===== src/rtl/pc_branch_unit_if.sv =====
`default_nettype none
// ============================================================================
// Module   : pc_branch_unit_if
// Brief    : Decoder/ALU-side bundle for the PC and branch unit.
// Revision : 1.0
// ============================================================================
interface pc_branch_unit_if #(
    parameter int PC_WIDTH = 16
);
    logic                stall;
    logic [1:0]          branch;
    logic [2:0]          cond;
    logic [8:0]          imm9;
    logic [PC_WIDTH-1:0] rs_data;
    logic [2:0]          flag_we;
    logic                alu_z;
    logic                alu_v;
    logic                alu_n;
    logic [PC_WIDTH-1:0] pc;
    logic [PC_WIDTH-1:0] pc_plus2;
    logic                taken;
    logic                halted;
    logic [2:0]          flags;

    modport master (
        output stall, branch, cond, imm9, rs_data, flag_we, alu_z, alu_v, alu_n,
        input  pc, pc_plus2, taken, halted, flags
    );

    modport slave (
        input  stall, branch, cond, imm9, rs_data, flag_we, alu_z, alu_v, alu_n,
        output pc, pc_plus2, taken, halted, flags
    );
endinterface
`default_nettype wire


===== src/rtl/pc_branch_unit.sv =====
`default_nettype none
// ============================================================================
// Module   : pc_branch_unit
// Brief    : Program counter, Z/V/N flag register and halt state of the core.
// Revision : 1.0
// ============================================================================
module pc_branch_unit #(
    parameter int                  PC_WIDTH = 16,
    parameter logic [PC_WIDTH-1:0] RESET_PC = '0
) (
    input  wire logic       clk,
    input  wire logic       rst,
    pc_branch_unit_if.slave bus
);

    typedef enum logic [0:0] {
        ST_RUN  = 1'b0,
        ST_HALT = 1'b1
    } state_t;

    localparam logic [PC_WIDTH-1:0] c_two     = PC_WIDTH'(2);
    localparam logic [PC_WIDTH-1:0] c_lsb_clr = ~PC_WIDTH'(1);

    state_t              state_q;
    logic [PC_WIDTH-1:0] pc_q;
    logic [PC_WIDTH-1:0] pc_d;
    logic [2:0]          flags_q;
    logic [2:0]          flags_d;
    logic                halted_q;

    logic [PC_WIDTH-1:0] w_pc_plus2;
    logic [PC_WIDTH-1:0] w_offset;
    logic                w_cond_true;
    logic                w_active;
    logic                w_z;
    logic                w_v;
    logic                w_n;

    assign w_z        = flags_q[2];
    assign w_v        = flags_q[1];
    assign w_n        = flags_q[0];
    assign w_active   = (state_q == ST_RUN) && !bus.stall;
    assign w_pc_plus2 = pc_q + c_two;
    // Word offset: sign-extend imm9 and scale by 2 in one concatenation.
    assign w_offset   = {{(PC_WIDTH-10){bus.imm9[8]}}, bus.imm9, 1'b0};

    always_comb begin
        w_cond_true = 1'b0;
        case (bus.cond)
            3'b000:  w_cond_true = !w_z;
            3'b001:  w_cond_true = w_z;
            3'b010:  w_cond_true = !w_z && !w_n;
            3'b011:  w_cond_true = w_n;
            3'b100:  w_cond_true = w_z || (!w_z && !w_n);
            3'b101:  w_cond_true = w_n || w_z;
            3'b110:  w_cond_true = w_v;
            default: w_cond_true = 1'b1;
        endcase
    end

    always_comb begin
        pc_d = w_pc_plus2;
        case (bus.branch)
            2'd0:    pc_d = w_pc_plus2;
            2'd1:    pc_d = w_cond_true ? (w_pc_plus2 + w_offset) : w_pc_plus2;
            2'd2:    pc_d = bus.rs_data & c_lsb_clr;
            default: pc_d = pc_q;
        endcase
    end

    assign flags_d = (flags_q & ~bus.flag_we)
                   | ({bus.alu_z, bus.alu_v, bus.alu_n} & bus.flag_we);

    always_ff @(posedge clk) begin
        if (rst) begin
            state_q  <= ST_RUN;
            pc_q     <= RESET_PC;
            flags_q  <= 3'b000;
            halted_q <= 1'b0;
        end else if (w_active) begin
            pc_q    <= pc_d;
            flags_q <= flags_d;
            if (bus.branch == 2'd3) begin
                state_q  <= ST_HALT;
                halted_q <= 1'b1;
            end
        end
    end

    assign bus.pc       = pc_q;
    assign bus.pc_plus2 = w_pc_plus2;
    assign bus.flags    = flags_q;
    assign bus.halted   = halted_q;
    // Only real redirects count; halt and suppressed cycles never report taken.
    assign bus.taken    = w_active
                       && ((bus.branch == 2'd2) || ((bus.branch == 2'd1) && w_cond_true));

endmodule
`default_nettype wire

===== src/flat_wrapper.sv =====
// flat-port wrapper written by rule: the top's interface ports become plain ports
module pc_branch_unit_flat 
#(
    parameter int                  PC_WIDTH = 16,
    parameter logic [PC_WIDTH-1:0] RESET_PC = '0
)
  (clk, rst, bus_stall, bus_branch, bus_cond, bus_imm9, bus_rs_data, bus_flag_we, bus_alu_z, bus_alu_v, bus_alu_n, bus_pc, bus_pc_plus2, bus_taken, bus_halted, bus_flags);
  pc_branch_unit_if #(.PC_WIDTH(PC_WIDTH)) bus_i ();
  input  wire logic clk;
  input  wire logic rst;
  input wire logic [$bits(bus_i.stall)-1:0] bus_stall;
  input wire logic [$bits(bus_i.branch)-1:0] bus_branch;
  input wire logic [$bits(bus_i.cond)-1:0] bus_cond;
  input wire logic [$bits(bus_i.imm9)-1:0] bus_imm9;
  input wire logic [$bits(bus_i.rs_data)-1:0] bus_rs_data;
  input wire logic [$bits(bus_i.flag_we)-1:0] bus_flag_we;
  input wire logic [$bits(bus_i.alu_z)-1:0] bus_alu_z;
  input wire logic [$bits(bus_i.alu_v)-1:0] bus_alu_v;
  input wire logic [$bits(bus_i.alu_n)-1:0] bus_alu_n;
  output wire logic [$bits(bus_i.pc)-1:0] bus_pc;
  output wire logic [$bits(bus_i.pc_plus2)-1:0] bus_pc_plus2;
  output wire logic [$bits(bus_i.taken)-1:0] bus_taken;
  output wire logic [$bits(bus_i.halted)-1:0] bus_halted;
  output wire logic [$bits(bus_i.flags)-1:0] bus_flags;
  assign bus_i.stall = bus_stall;
  assign bus_i.branch = bus_branch;
  assign bus_i.cond = bus_cond;
  assign bus_i.imm9 = bus_imm9;
  assign bus_i.rs_data = bus_rs_data;
  assign bus_i.flag_we = bus_flag_we;
  assign bus_i.alu_z = bus_alu_z;
  assign bus_i.alu_v = bus_alu_v;
  assign bus_i.alu_n = bus_alu_n;
  assign bus_pc = bus_i.pc;
  assign bus_pc_plus2 = bus_i.pc_plus2;
  assign bus_taken = bus_i.taken;
  assign bus_halted = bus_i.halted;
  assign bus_flags = bus_i.flags;
  pc_branch_unit #(.PC_WIDTH(PC_WIDTH), .RESET_PC(RESET_PC)) u_core (.clk(clk), .rst(rst), .bus(bus_i));
endmodule

===== config.mk =====
export PLATFORM = ihp-sg13g2
export DESIGN_NAME = pc_branch_unit_flat
export DESIGN_NICKNAME = d
export VERILOG_FILES = /design/src/rtl/pc_branch_unit_if.sv /design/src/rtl/pc_branch_unit.sv /design/src/flat_wrapper.sv
export SDC_FILE = /design/constraint.sdc
export NUM_CORES = 1
export LEC_CHECK = 0
export ABC_AREA = 1
export BUFFER_PORTS_ARGS = -buffer_cell sg13g2_buf_2
export CORE_ASPECT_RATIO = 1.4
export CORE_MARGIN = 20
export CORE_UTILIZATION = 55
export DETAILED_ROUTE_END_ITERATION = 6
export PLACE_DENSITY_LB_ADDON = 0.05
export SYNTH_ARGS = -nofsm -noshare
export SYNTH_HDL_FRONTEND = slang
export SYNTH_SLANG_ARGS = --single-unit

===== constraint.sdc =====
create_clock -name clk -period 2.95 [get_ports clk]
set_input_delay 0.4425 -clock clk [delete_from_list [all_inputs] [get_ports clk]]
set_output_delay 0.4425 -clock clk [all_outputs]
set_load 0.02 [all_outputs]

==> qor.txt, run 1 <==
Worst Hold Class: register to register
PostCTS Resize Cnt: 0
Max Fclk: 425 MHz
Slew Viols, Final: 0
Seq/Total Area, Yosys: 0.281
CTS Hold Bufs: 0
Final Util: 0.736
Synthesized instance count: 282
CP max stage cell: dfrbpq_1
Mapped cell area: 3310 um^2
Number of diodes: 0
Max-cap violations: 0
Max-fanout violation count: 0
Die Y-Extent: 132 um
CP Max Fanout: 6
Top post-synthesis cells by area: dfrbpq_1 (28%), a221oi_1 (11%), nand2_1 (11%)
Startpoint Class: register
Area share of the largest cell type after synthesis: 0.281
Pleak: 107 nW
Worst Skew: 7.34 ps
Area of the core: 5680 um^2
Vias per cell: 5.56
RSZ-0062 raised after global routing: no
Worst-Skew Late Latency: 190 ps
Final std cells w/o fill: 380
Initial DRC Count: 118
CTS HTree Levels: 2
Final setup viols: 0
Reg2reg end: u_core.bus.pc[15]
DR WL Metal3: 3450 um
Routed Antenna Nets: 0
CP Capture Point: bus_pc_plus2[14]
Crit. path cell count: 12
Slew of the pin with the lowest slew margin: 290 ps
Crit path capture type: output pin
Final Cycle Share: 0.797
Post-synthesis sequential element count: 19
Clk buf depth: 2
Area Growth Syn to Fin: 25.9%
Die area: 13900 um^2
Clock sinks: 19
Clk slew on worst S/H paths: 50 ps
Syn Area/Cell: 11.8 um^2
Most frequent CP cell: nand2_2
Post-CTS setup buffer count: 0
Drt pass-1 iters: 4
R2R depth: 18
Cell total after placement: 374
Root cell of the clock tree: buf_4
WL/cell: 21.1 um
Die Wd: 106 um
Congestion Overflow GR: 0
Fill count: 325
Crit path buffers/inverters: 2
Most common cell after layout, fill and taps aside: buf_2
Power per Cell Area: 178 nW/um^2
Post-Route WL: 8030 um
Yosys Warn Count: 1
Crit path cell chain: nand3_1 > nor2b_2 > nand2_2 > nor3_2 > nand2_2 > nor2_2 > nand2_2 > nor2_2 > inv_1 > nor3_2 > xor2_1 > buf_2
Status: finished clean
CTS tree: built
Initial Utilization: 0.584
Final hold violation count: 0
Sum Neg Setup Slack: 0 ps
Post-detail-place hpwl: 6720 um
Worst EP arrival: 1910 ps
Wl on Metal2: 4160 um
Critical Path RT: 2510 ps
Drt drc: 0
Well Taps: 0
Crit path launch: u_core.bus.pc[2]
Cell row count: 23
CP Class: register to output pin
Fin crit period: 2350 ps
Port bufs: 72
Routed wl Metal4: 419 um
Netlist cell types: 27
Slew Limit Headroom: 0.884
GRT Overall Usage: 0.0815
First-pass GRT wire length: 12600 um
IO Count: 76
Antenna violations before repair: 0
Ratio of cells with drive above 1 in the final layout: 0.237
Crit-path max cell delay: 250 ps
Largest net degree at the start of global routing: 9
Vias in the first global route: 2051
Vias post-DR: 2111
Post-synth top area cell: dfrbpq_1
R2R setup slack: 610 ps
CTS buffer count: 5
Crit Reg-Reg Startpoint: u_core.bus.pc[2]
GPL Wtd Cong: 0.512
Family with the most delay on the worst path: simple AND/OR/NAND/NOR gates
Layout Nets: 420
Most frequent cells in the layout: buf_2 (72), inv_1 (50), nand2_1 (48)
Maximum vdd ir drop: 0.00376 V
==> state kept, by name, indices dropped and copies added (netlist names) <==
register	cells
u_core.bus.flags	3
u_core.bus.pc	15
u_core.state_q	1
==> power by group <==
part           switching [W]  internal [W]
Combinational       0.000140     0.0000886
Clock              0.0000650     0.0000634
Sequential         0.0000110      0.000373
==> synthesized netlist by cell type, drive strengths merged <==
cell type	instances
nand2	53
inv	49
nor2	26
a221oi	24
nand3	22
dfrbpq	19
a21oi	18
o21ai	16
xnor2	15
buf	10
xor2	6
nor2b	5
nand3b	4
nor3	4
and2	3
nand2b	2
nand4	2
a21o	1
a22oi	1
tiehi	1
tielo	1
==> through the flow <==
step	area [um^2]	total power (W)	hold WS, ps	setup slack, ps
after floorplan	3450	0.000539	336	796
after global placement	4100	0.000611	295	704
after detailed placement	4100	0.000615	310	639
after CTS	4170	0.000745	323	584
after global routing	4170	0.000780	344	356
final	4170	0.000741	321	600
==> cell families (layout without fill, tap and decap cells) <==
group,after synthesis,count (layout),share of synthesized area
other cells,2,21,0.00438
simple gates,121,121,0.309
flops,19,19,0.281
xor+xnor,21,21,0.0920
buf+inv,59,138,0.107
compound gates,60,60,0.207
==> how the worst min path moves through the flow <==
stage,startpoint,endpoint,slack (ps),cells past startpoint
after detailed placement,u_core.bus.flags[1],u_core.bus.flags[1],310,2
after global placement,u_core.state_q,u_core.state_q,300,2
after floorplan,u_core.bus.flags[1],u_core.bus.flags[1],340,2
after global routing,u_core.bus.flags[1],u_core.bus.flags[1],340,2
after CTS,u_core.bus.flags[1],u_core.bus.flags[1],320,2
final,u_core.state_q,u_core.state_q,320,2
==> tightest hold or removal path, delay by kind of cell (launching register included) <==
family | cells | cell delay, ps
AOI/OAI and AO/OA | 1 | 50
DFF | 1 | 200
buffers and inverters | 1 | 40
==> metal layers <==
| layer | GRT usage | part of all wire |
|---|---|---|
| Metal2 | 0.212 | 0.52 |
| Metal3 | 0.124 | 0.43 |
| Metal4 | 0 | 0.052 |
| Metal5 | 0 | 0.0011 |
==> cell type report <==
type / count / area, um^2 / area share
Clock buffer: 5 / 72.6 / 0.0174
Clock inverter: 1 / 5.44 / 0.00130
Inverter: 49 / 267 / 0.0639
Multi-Input combinational cell: 202 / 2010 / 0.482
Sequential cell: 19 / 931 / 0.223
Tie cell: 21 / 152 / 0.0365
Timing Repair Buffer: 83 / 733 / 0.176
(Power assumes the default switching activity.)
==> run 2, diff against run 1 <==
- CORE_UTILIZATION: 55 -> 52
- clock period: 2.95 -> 2.45 ns (I/O delays scaled with it)
==> qor.txt, run 2 (synthesis gave the netlist of run 1 again) <==
Status: finished clean
Most frequent cells in the layout: buf_2 (74), inv_1 (50), nand2_1 (48)
Drt drc: 0
GRT Overall Usage: 0.0786
Startpoint Class: register
Crit path capture type: output pin
Clock sinks: 19
Well Taps: 0
Slew of the pin with the lowest slew margin: 372 ps
WHS Path Cells: 2
Congestion Overflow GR: 0
Final setup viols: 0
CP max stage cell: dfrbpq_1
Number of diodes: 0
Worst-Skew Late Latency: 190 ps
CTS Hold Bufs: 0
IO Count: 76
Max-fanout violation count: 0
Hold path start: u_core.state_q
Sw Pwr: 0.000262 W
Max-cap violations: 0
Initial Utilization: 0.544
Fin crit period: 2230 ps
Power per Cell Area: 212 nW/um^2
R2R depth: 19
Vias per cell: 5.43
Worst EP arrival: 1870 ps
Hold Path End: u_core.state_q
Area Growth Syn to Fin: 27.6%
Internal power: 0.000636 W
Vias in the first global route: 2016
Die area: 14500 um^2
First-pass GRT wire length: 12500 um
DR WL Metal3: 3320 um
Max Fclk: 448 MHz
Hold slack: 313 ps
Die Y-Extent: 134 um
Crit-path max cell delay: 260 ps
Sum Neg Setup Slack: 0 ps
Most common cell after layout, fill and taps aside: buf_2
Largest net degree at the start of global routing: 9
Ratio of cells with drive above 1 in the final layout: 0.241
Cell row count: 24
WL/cell: 21.0 um
Comb pwr share: 0.310
Final hold violation count: 0
Port bufs: 72
Number of flip-flops in the largest register: 15
Drt pass-1 iters: 4
Reg2reg end: u_core.bus.pc[15]
Antenna violations before repair: 0
Fill count: 355
Die Wd: 107 um
Initial DRC Count: 121
Vias post-DR: 2097
Slew Limit Headroom: 0.852
CP Class: register to output pin
Crit Reg-Reg Startpoint: u_core.bus.pc[2]
R2R setup slack: 240 ps
Root cell of the clock tree: buf_4
Clock share of power: 0.175
Clk buf depth: 2
Sw Share: 0.292
CP Max Fanout: 6
Maximum vdd ir drop: 0.00274 V
Routed Antenna Nets: 0
RSZ-0062 raised after global routing: no
Most frequent CP cell: nand2_2
Sequential share of power: 0.515
Wl on Metal2: 4460 um
Register area: 931 um^2
Crit path cell chain: nand3_1 > buf_4 > nor2b_2 > nand2_2 > nor3_2 > nand2_2 > nor2_2 > nand2_2 > nor2_2 > inv_1 > nor3_2 > xor2_1 > buf_2
Area of the core: 6100 um^2
Clk slew on worst S/H paths: 40 ps
Critical Path RT: 2080 ps
CTS buffer count: 5
Pleak: 130 nW
Multi-input gate area: 2010 um^2
Routed wl Metal4: 311 um
Worst Hold Class: register to register
CTS HTree Levels: 2
Slew Viols, Final: 0
Post-Route WL: 8090 um
Post-detail-place hpwl: 6690 um
Final Cycle Share: 0.912
CTS tree: built
GPL Wtd Cong: 0.511
Layout Nets: 426
Worst Skew: 8.38 ps
run 2: repair_timing:
item                                    in CTS  in global routing
resized for setup                            0                  1
endpoints found under the setup margin       0                  4
setup buffers                                0                  5
run 2: power by group through the flow:
stage / Combinational [W] / Clock [W] / Sequential [W]
global placement: 0.000269 / 0 / 0.000467
global route: 0.000310 / 0.000170 / 0.000464
floorplan: 0.000169 / 0 / 0.000480
CTS: 0.000276 / 0.000161 / 0.000462
detailed placement: 0.000274 / 0 / 0.000467
finish: 0.000279 / 0.000157 / 0.000462
run 2: critical path, delay by kind of cell, from the launching register on:
| kind | cells | cell delay (ps) |
|---|---|---|
| XOR/XNOR | 1 | 250 |
| flip-flops | 1 | 260 |
| buffers and inverters | 3 | 330 |
| AND/OR/NAND/NOR | 9 | 840 |
run 2: metal layers:
layer / GRT usage / share of wire / vias up
Metal3: 0.115 / 0.41 / 61
Metal4: 0 / 0.038 / 0
Metal1: - / - / 1143
Metal5: 0 / 0 / -
Metal2: 0.209 / 0.55 / 893
run 2: cell type report:
class                      instances  share of cell area
clock inverter                     1             0.00129
tie                               21              0.0360
multi-input combinational        202               0.476
timing repair buffer              89               0.186
sequential                        19               0.220
inverter                          49              0.0631
clock buffer                       5              0.0172
run 2: worst max-delay path by stage:
stage                      from                 to  slack, ps
3_5_place_dp   u_core.bus.pc[2]  u_core.bus.pc[15]        200
4_1_cts        u_core.bus.pc[2]   bus_pc_plus2[14]        160
6_report       u_core.bus.pc[2]   bus_pc_plus2[14]        220
2_1_floorplan  u_core.bus.pc[1]  u_core.bus.pc[15]        300
3_3_place_gp   u_core.bus.pc[2]  u_core.bus.pc[15]        250
5_1_grt        u_core.bus.pc[2]  u_core.bus.pc[15]          4
run 2: per-stage QoR:
step	total power [W]	utilization	setup slack, ps	cell area [um^2]	std cells
global placement	0.000736	0.674	254	4110	375
floorplan	0.000649	-	296	3450	301
CTS	0.000899	0.686	159	4180	381
finish	0.000898	0.694	217	4230	386
global route	0.000944	0.694	3.96	4230	386
detailed placement	0.000742	0.674	199	4110	375
